**src/rtl/mult_div_if.sv**
```systemverilog
// Request/result bundle for mult_div_unit: operands and op in, status and hi/lo result out.
interface mult_div_if #(
  parameter int unsigned WIDTH = 32
);
  logic             start;
  logic [1:0]       op;
  logic [WIDTH-1:0] a;
  logic [WIDTH-1:0] b;
  logic             busy;
  logic             done;
  logic             div_zero;
  logic [WIDTH-1:0] hi;
  logic [WIDTH-1:0] lo;

  modport master (
    output start, op, a, b,
    input  busy, done, div_zero, hi, lo
  );

  modport slave (
    input  start, op, a, b,
    output busy, done, div_zero, hi, lo
  );
endinterface

```
**src/rtl/mult_div_unit.sv**
```systemverilog
// Iterative multiply/divide unit: one shift-add or restoring shift-subtract step per cycle on
// operand magnitudes, followed by a single sign-correction cycle.
module mult_div_unit #(
  parameter int unsigned WIDTH     = 32,
  parameter bit          SIGNED_EN = 1'b1
) (
  input logic        clk,
  input logic        reset,
  mult_div_if.slave  bus
);
  localparam int unsigned CntW = $clog2(WIDTH + 1);

  localparam logic [1:0] StIdle = 2'd0;
  localparam logic [1:0] StRun  = 2'd1;
  localparam logic [1:0] StFix  = 2'd2;
  localparam logic [1:0] StDone = 2'd3;

  logic [1:0]       state_q, state_d;
  logic [CntW-1:0]  cnt_q, cnt_d;
  logic [WIDTH-1:0] acc_q, acc_d;  // mult: upper partial product; div: partial remainder
  logic [WIDTH-1:0] q_q, q_d;      // mult: multiplier/lower product; div: dividend/quotient
  logic [WIDTH-1:0] m_q, m_d;      // multiplicand or divisor magnitude
  logic             is_div_q, is_div_d;
  logic             neg_hi_q, neg_hi_d;
  logic             neg_lo_q, neg_lo_d;
  logic             busy_q, busy_d;
  logic             done_q, done_d;
  logic             div_zero_q, div_zero_d;
  logic [WIDTH-1:0] hi_q, hi_d;
  logic [WIDTH-1:0] lo_q, lo_d;

  logic             signed_op;
  logic             sign_a;
  logic             sign_b;
  logic [WIDTH:0]   sum;
  logic [WIDTH:0]   sh;
  logic [WIDTH:0]   diff;
  logic [2*WIDTH-1:0] prod;

  always_comb begin
    state_d    = state_q;
    cnt_d      = cnt_q;
    acc_d      = acc_q;
    q_d        = q_q;
    m_d        = m_q;
    is_div_d   = is_div_q;
    neg_hi_d   = neg_hi_q;
    neg_lo_d   = neg_lo_q;
    busy_d     = busy_q;
    done_d     = 1'b0;
    div_zero_d = 1'b0;
    hi_d       = hi_q;
    lo_d       = lo_q;
    signed_op  = SIGNED_EN && !bus.op[0];
    sign_a     = signed_op && bus.a[WIDTH-1];
    sign_b     = signed_op && bus.b[WIDTH-1];
    sum        = {1'b0, acc_q} + {1'b0, (q_q[0] ? m_q : '0)};
    sh         = {acc_q, q_q[WIDTH-1]};
    diff       = sh - {1'b0, m_q};
    prod       = {acc_q, q_q};

    case (state_q)
      StIdle: begin
        if (bus.start) begin
          acc_d    = '0;
          q_d      = sign_a ? -bus.a : bus.a;
          m_d      = sign_b ? -bus.b : bus.b;
          is_div_d = bus.op[1];
          neg_lo_d = sign_a ^ sign_b;
          // Remainder follows the dividend; a product is negated as a whole.
          neg_hi_d = bus.op[1] ? sign_a : (sign_a ^ sign_b);
          busy_d   = 1'b1;
          if (bus.op[1] && (bus.b == '0)) begin
            state_d    = StDone;
            done_d     = 1'b1;
            div_zero_d = 1'b1;
          end else begin
            state_d = StRun;
            cnt_d   = CntW'(WIDTH);
          end
        end
      end
      StRun: begin
        if (is_div_q) begin
          if (!diff[WIDTH]) begin
            acc_d = diff[WIDTH-1:0];
            q_d   = {q_q[WIDTH-2:0], 1'b1};
          end else begin
            acc_d = sh[WIDTH-1:0];
            q_d   = {q_q[WIDTH-2:0], 1'b0};
          end
        end else begin
          acc_d = sum[WIDTH:1];
          q_d   = {sum[0], q_q[WIDTH-1:1]};
        end
        cnt_d = cnt_q - CntW'(1);
        if (cnt_q == CntW'(1)) state_d = StFix;
      end
      StFix: begin
        if (is_div_q) begin
          hi_d = neg_hi_q ? -acc_q : acc_q;
          lo_d = neg_lo_q ? -q_q : q_q;
        end else begin
          {hi_d, lo_d} = neg_lo_q ? -prod : prod;
        end
        state_d = StDone;
        done_d  = 1'b1;
      end
      default: begin
        state_d = StIdle;
        busy_d  = 1'b0;
      end
    endcase
  end

  always_ff @(posedge clk) begin
    if (reset) begin
      state_q    <= StIdle;
      cnt_q      <= '0;
      acc_q      <= '0;
      q_q        <= '0;
      m_q        <= '0;
      is_div_q   <= 1'b0;
      neg_hi_q   <= 1'b0;
      neg_lo_q   <= 1'b0;
      busy_q     <= 1'b0;
      done_q     <= 1'b0;
      div_zero_q <= 1'b0;
      hi_q       <= '0;
      lo_q       <= '0;
    end else begin
      state_q    <= state_d;
      cnt_q      <= cnt_d;
      acc_q      <= acc_d;
      q_q        <= q_d;
      m_q        <= m_d;
      is_div_q   <= is_div_d;
      neg_hi_q   <= neg_hi_d;
      neg_lo_q   <= neg_lo_d;
      busy_q     <= busy_d;
      done_q     <= done_d;
      div_zero_q <= div_zero_d;
      hi_q       <= hi_d;
      lo_q       <= lo_d;
    end
  end

  assign bus.busy     = busy_q;
  assign bus.done     = done_q;
  assign bus.div_zero = div_zero_q;
  assign bus.hi       = hi_q;
  assign bus.lo       = lo_q;

endmodule

```
**src/flat_wrapper.sv**
```systemverilog
// flat-port wrapper written by rule: the top's interface ports become plain ports
module mult_div_unit_flat 
#(
  parameter int unsigned WIDTH     = 32,
  parameter bit          SIGNED_EN = 1'b1
)
  (clk, reset, bus_start, bus_op, bus_a, bus_b, bus_busy, bus_done, bus_div_zero, bus_hi, bus_lo);
  mult_div_if #(.WIDTH(WIDTH)) bus_i ();
  input logic clk;
  input logic reset;
  input wire logic [$bits(bus_i.start)-1:0] bus_start;
  input wire logic [$bits(bus_i.op)-1:0] bus_op;
  input wire logic [$bits(bus_i.a)-1:0] bus_a;
  input wire logic [$bits(bus_i.b)-1:0] bus_b;
  output wire logic [$bits(bus_i.busy)-1:0] bus_busy;
  output wire logic [$bits(bus_i.done)-1:0] bus_done;
  output wire logic [$bits(bus_i.div_zero)-1:0] bus_div_zero;
  output wire logic [$bits(bus_i.hi)-1:0] bus_hi;
  output wire logic [$bits(bus_i.lo)-1:0] bus_lo;
  assign bus_i.start = bus_start;
  assign bus_i.op = bus_op;
  assign bus_i.a = bus_a;
  assign bus_i.b = bus_b;
  assign bus_busy = bus_i.busy;
  assign bus_done = bus_i.done;
  assign bus_div_zero = bus_i.div_zero;
  assign bus_hi = bus_i.hi;
  assign bus_lo = bus_i.lo;
  mult_div_unit #(.WIDTH(WIDTH), .SIGNED_EN(SIGNED_EN)) u_core (.clk(clk), .reset(reset), .bus(bus_i));
endmodule
```
**config.mk**
```make
export PLATFORM = ihp-sg13g2
export DESIGN_NAME = mult_div_unit_flat
export DESIGN_NICKNAME = d
export VERILOG_FILES = /design/src/rtl/mult_div_if.sv /design/src/rtl/mult_div_unit.sv /design/src/flat_wrapper.sv
export SDC_FILE = /design/constraint.sdc
export NUM_CORES = 1
export LEC_CHECK = 0
export BUFFER_PORTS_ARGS = -buffer_cell sg13g2_buf_2
export CAP_MARGIN = 20
export CORE_MARGIN = 20
export CORE_UTILIZATION = 25
export DETAILED_ROUTE_END_ITERATION = 16
export MAX_ROUTING_LAYER = Metal4
export PLACE_DENSITY_LB_ADDON = 0.2
export SLEW_MARGIN = 20
export SYNTH_ARGS = -nofsm -noshare
export SYNTH_HDL_FRONTEND = slang
export SYNTH_SLANG_ARGS = --single-unit
```
**constraint.sdc**
```tcl
create_clock -name clk -period 3.8 [get_ports clk]
set_input_delay 0.76 -clock clk [delete_from_list [all_inputs] [get_ports clk]]
set_output_delay 0.76 -clock clk [all_outputs]
set_load 0.02 [all_outputs]
```
* After elaboration in Yosys (flattened, before gate mapping) *
Cells that the tools add are included.

storage, ports and cells
  output and inout port bits = 67
  flip-flop bits (word level) = 174
  word-level logic and storage cells = 73
  input bits = 69

operators by class
  add/subtract/negate cells = 8
  equal/unequal tests = 6
  multiplexer cells = 29
  bitwise gates (word level) = 3
  reductions and logical operators = 14

operators by type and width
  kind                                                 number
  2-to-1 mux 32 bit                                    12
  negator 32 bit                                       4
  case mux 32 bit (2 select lines)                     2
  2-to-1 mux 64 bit                                    1
  negator 64 bit                                       1
  adder 32 x 32 -> 33 bit                              1
  subtractor 33 x 32 -> 33 bit                         1
  zero test 32 bit                                     1
  2-to-1 mux 6 bit                                     2
  case mux 6 bit (2 select lines)                      1
  AND reduction 2 bit                                  4
  equality test 6 x 1 -> 1 bit, second input constant  1
  2-to-1 mux 2 bit                                     3
  case mux 2 bit (3 select lines)                      1
  subtractor 6 x 1 -> 6 bit, second input constant     1
  2-to-1 mux 1 bit                                     5
  inequality test 2 bit, second input constant         2
  case mux 1 bit (2 select lines)                      2
  OR reduction 2 bit                                   2
  logical AND 1 bit                                    3
  AND reduction 3 bit                                  1
  equality test 2 x 1 -> 1 bit, second input constant  1
  equality test 2 bit, second input constant           1
  zero test 2 bit                                      1
  5 further kinds                                      6

* Longest topological paths before layout *
  depth after elaboration = 5
  gate-level depth with buffers = 20
  mapped depth without buffers = 14

* Worst setup path before layout *
No wires, ideal clock.

  path kind = input to register
  from = input bus_b[1]
  to = register u_core.state_q[1]
  data arrival time = 3.052 ns
  library setup time = 0.120 ns
  stages = 18
  data required time = 3.680 ns
  setup slack = 0.628 ns
  buffers on the path = 4
  cells stage by stage = buf_4 nor4_2 and4_1 buf_8 nand4_1 nor4_2 nand4_1 or3_1 buf_4 or4_1 buf_4 nor3_2 nor2b_2 nand3_1 nor3_2 and2_2 nand2b_1 and4_1

on the way
  word-level cells in the longest chain between the ends = 5

RTL lines
  item                             RTL line              source
  from (decl)                      flat_wrapper.sv:14    input wire logic [$bits(bus_i.b)-1:0] bus_b;
  zero test 32 bit                 mult_div_unit.sv:73   if (bus.op[1] && (bus.b == '0)) begin
  logical AND 1 bit                mult_div_unit.sv:73
  2-to-1 mux 2 bit                 mult_div_unit.sv:73
  2-to-1 mux 2 bit                 mult_div_unit.sv:64   if (bus.start) begin
  case mux 2 bit (3 select lines)  mult_div_unit.sv:62   case (state_q)
  to (signal assigned)             mult_div_unit.sv:118  state_q <= StIdle;
  to (signal assigned)             mult_div_unit.sv:132  state_q <= state_d;
  to (decl)                        mult_div_unit.sv:18   logic [1:0] state_q, state_d;

No other way between the ends. The select of a mux whose other input is x is not followed.
A chain may end at the register's enable or synchronous reset.

* Worst setup path in the final report *
  from = input bus_b[0]
  to = register u_core.state_q[1]

The elaborated chain is that of the path after synthesis.

==> reports/qor.csv <==
stage,metric,value,unit
synth,Netlist cell types,35,
detailed_routing,Via Count,15400,
power_and_ir_drop,VDD IR max,4.64,mV
power_and_ir_drop,Lkg Pwr,4.96,uW
global_route,Total GRT Usage,0.0979,
clock_tree,CTS tree,done,
clock_tree,clock sinks,174,
detailed_routing,DRC Markers,0,
placement,placed cell areas,29800,um2
synth,Gate Count Post-Synth,2270,
clock_tree,clock transition at the registers of the reported paths,20,ps
synth,YS warnings,1,
floorplan,I/O pins,136,
placement,GPL Wtd Cong,0.617,
layout,ant diodes,0,
detailed_routing,Via-to-Cell Ratio,5.99,
layout,share of cells above drive strength 1,0.0770,
synth,Synth top area share,0.305,
sta,period utilization,0.873,
detailed_routing,Starting DRT DRC Count,747,
sta,Final setup violation count,0,
floorplan,Die Height,374,um
sta,Setup TNS,0,ps
floorplan,Core ar.,110000,um2
synth,"area leader, netlist",dfrbpq_1,
clock_tree,cts repair resizes,0,
sta,clock period minus worst slack,3320,ps
layout,"non-filler cells, final",2572,
detailed_routing,Post-Route WL,75300,um
job,maximum capacitance violations,0,
worst_setup_path,CP Max Fanout,5,
detailed_routing,DR WL/cell,29.3,um
sta,WHS,281,ps
worst_setup_path,Worst setup EP type,flop,
sta,final hold vios,0,
floorplan,well tap count,0,
global_route,GRT Residual Overflow,0,
global_route,global-route wire length before repair,114000,um
synth,Post-Syn Area,28000,um2
sta,Slew @ Worst Pin,670,ps
layout,"most common cell after layout, fill and taps aside",nor2_1,
layout,Layout Nets,2629,
hold_path,Hold Path Depth,2,
clock_tree,latest clock arrival within the worst-skew pair,310,ps
hold_path,hold crit path type,reg2reg,
detailed_routing,Antenna Nets Post-Route,0,
sta,Worst Skew,7.52,ps
outcome,outcome,finished with violations,
worst_setup_path,worst reg2reg path depth,17,
worst_setup_path,Worst EP required,3990,ps
sta,Slew HR,0.733,
floorplan,Initial Util,0.254,
detailed_routing,drt pass-1 iters,5,
global_route,vias in the first global route,16100,
clock_tree,hold_buf cts,0,
layout,"leading cell types in the layout, fill and taps excluded","338 x nor2_1, 226 x nand2_1, 204 x buf_1",
layout,area delta synth->final,14.9,%
power_and_ir_drop,total power draw,6710,uW
layout,cell area after layout,32100,um2
layout,Multi-input gate area,16900,um2
layout,register area,8520,um2
worst_setup_path,CP Class,in2reg,
clock_tree,maximum clock path buffer count,3,
layout,Filler cells,7662,
placement,HPWL after detailed placement,61800,um
sta,max-slew violation count,0,
clock_tree,Post-CTS Setup Bufs,0,
power_and_ir_drop,pwr dens,209,nW/um2
global_route,largest net degree at the start of global routing,17,
sta,RSZ-0062 raised after global routing,no,
worst_setup_path,crit path launch type,input pin,
global_route,antenna violations before repair,0,
worst_setup_path,CP Data Arrival Time,3510,ps
floorplan,die area,140000,um2
sta,max-fanout violation count,1,
clock_tree,htree depth,5,
floorplan,Core Rows,87,
synth,Avg Inst Size Synth,12.3,um2
outcome,failing checks,fanout limit,
floorplan,Die Wd,374,um
synth,register area share after synthesis,0.305,
sta,fmax,301,MHz
placement,dpl cells,2509,
placement,number of port buffers,135,
clock_tree,CTS Buf Count,49,
synth,Yosys reg bits,174,
clock_tree,root buffer cell,buf_16,
synth,ranking of synthesized cells by area,"dfrbpq_1 30%, xnor2_1 9.0%, nor2_1 8.8%, buf_1 6.4%, o21ai_1 6.1%",
[critical path: stages]
cell and delay [ps]:
buf_2 80, nor4_2 180, and4_1 240, nand4_1 230, nor4_2 210, nand4_1 210
or3_1 220, or4_1 300, nor3_2 110, nor2b_2 150, nand3_1 240, nor3_2 180
and2_2 160, nand2b_1 70, and4_1 150
[flip-flops by register name (all words and copies together) (netlist names)]
| signal | count |
|---|---|
| u_core.neg_lo_q | 1 |
| u_core.bus.lo | 32 |
| u_core.state_q | 2 |
| u_core.bus.hi | 32 |
| u_core.bus.busy | 1 |
| u_core.bus.div_zero | 1 |
| u_core.is_div_q | 1 |
| u_core.m_q | 32 |
| u_core.acc_q | 32 |
| u_core.q_q | 32 |
| u_core.cnt_q | 6 |
| u_core.bus.done | 1 |
| u_core.neg_hi_q | 1 |
[Yosys cell counts, drive strengths merged]
master and instances:
mux2 13, or4 27, a221oi 26, nand4 39, and3 8, and2 40
tiehi 1, dfrbpq 174, nor4 25, a21o 25, and4 7, or2 23
xor2 51, buf 275, inv 86, nand2 226, nand2b 55, nand3 87
o21ai 187, nor2b 37, nor2 339, a22oi 49, nor3 108, or3 7
xnor2 174, a21oi 172, nand3b 9
[cell type report]
type | count | share of cell area
multi-input combinational | 1734 | 0.524
timing repair buffer | 341 | 0.0848
inverter | 86 | 0.0146
tie | 174 | 0.0393
clock inverter | 14 | 0.00237
sequential | 174 | 0.265
clock buffer | 49 | 0.0692
[stage by stage]
step	setup slack, ps	util
3_5_place_dp	120	0.272
4_1_cts	467	0.292
6_report	481	0.292
3_3_place_gp	145	0.272
5_1_grt	216	0.292
2_1_floorplan	628	-
[path summary, 6_finish.rpt]
path	start	endpoint	slack, ps
max	bus_b[0]	u_core.state_q[1]	480
min	u_core.bus.hi[24]	u_core.bus.hi[24]	280
max reg2reg	u_core.q_q[31]	u_core.acc_q[11]	690
min reg2reg	u_core.bus.hi[24]	u_core.bus.hi[24]	280
[per-layer routing]
layer / vias up / track usage / wire [um]
Metal5: - / - / 0
Metal4: 0 / 0.00114 / 1740
Metal3: 275 / 0.118 / 34500
Metal2: 7022 / 0.169 / 39000
Metal1: 8102 / - / -
[logic make-up (layout without fill, tap and decap cells)]
| group | after synthesis | count (layout) | synth area share |
|---|---|---|---|
| AO/OA/AOI/OAI | 459 | 459 | 0.160 |
| XOR/XNOR | 225 | 225 | 0.117 |
| buffers and inverters | 361 | 490 | 0.0920 |
| flip-flops | 174 | 174 | 0.305 |
| multiplexers | 13 | 13 | 0.00844 |
| other | 1 | 174 | 0.000260 |
| AND/OR/NAND/NOR | 1037 | 1037 | 0.317 |
[power breakdown]
group / internal [uW] / switching, uW / total [uW]
logic: 440 / 764 / 1200
clock network: 1880 / 782 / 2670
registers: 2700 / 133 / 2840
No activity file was read; power rests on OpenSTA's default activity.
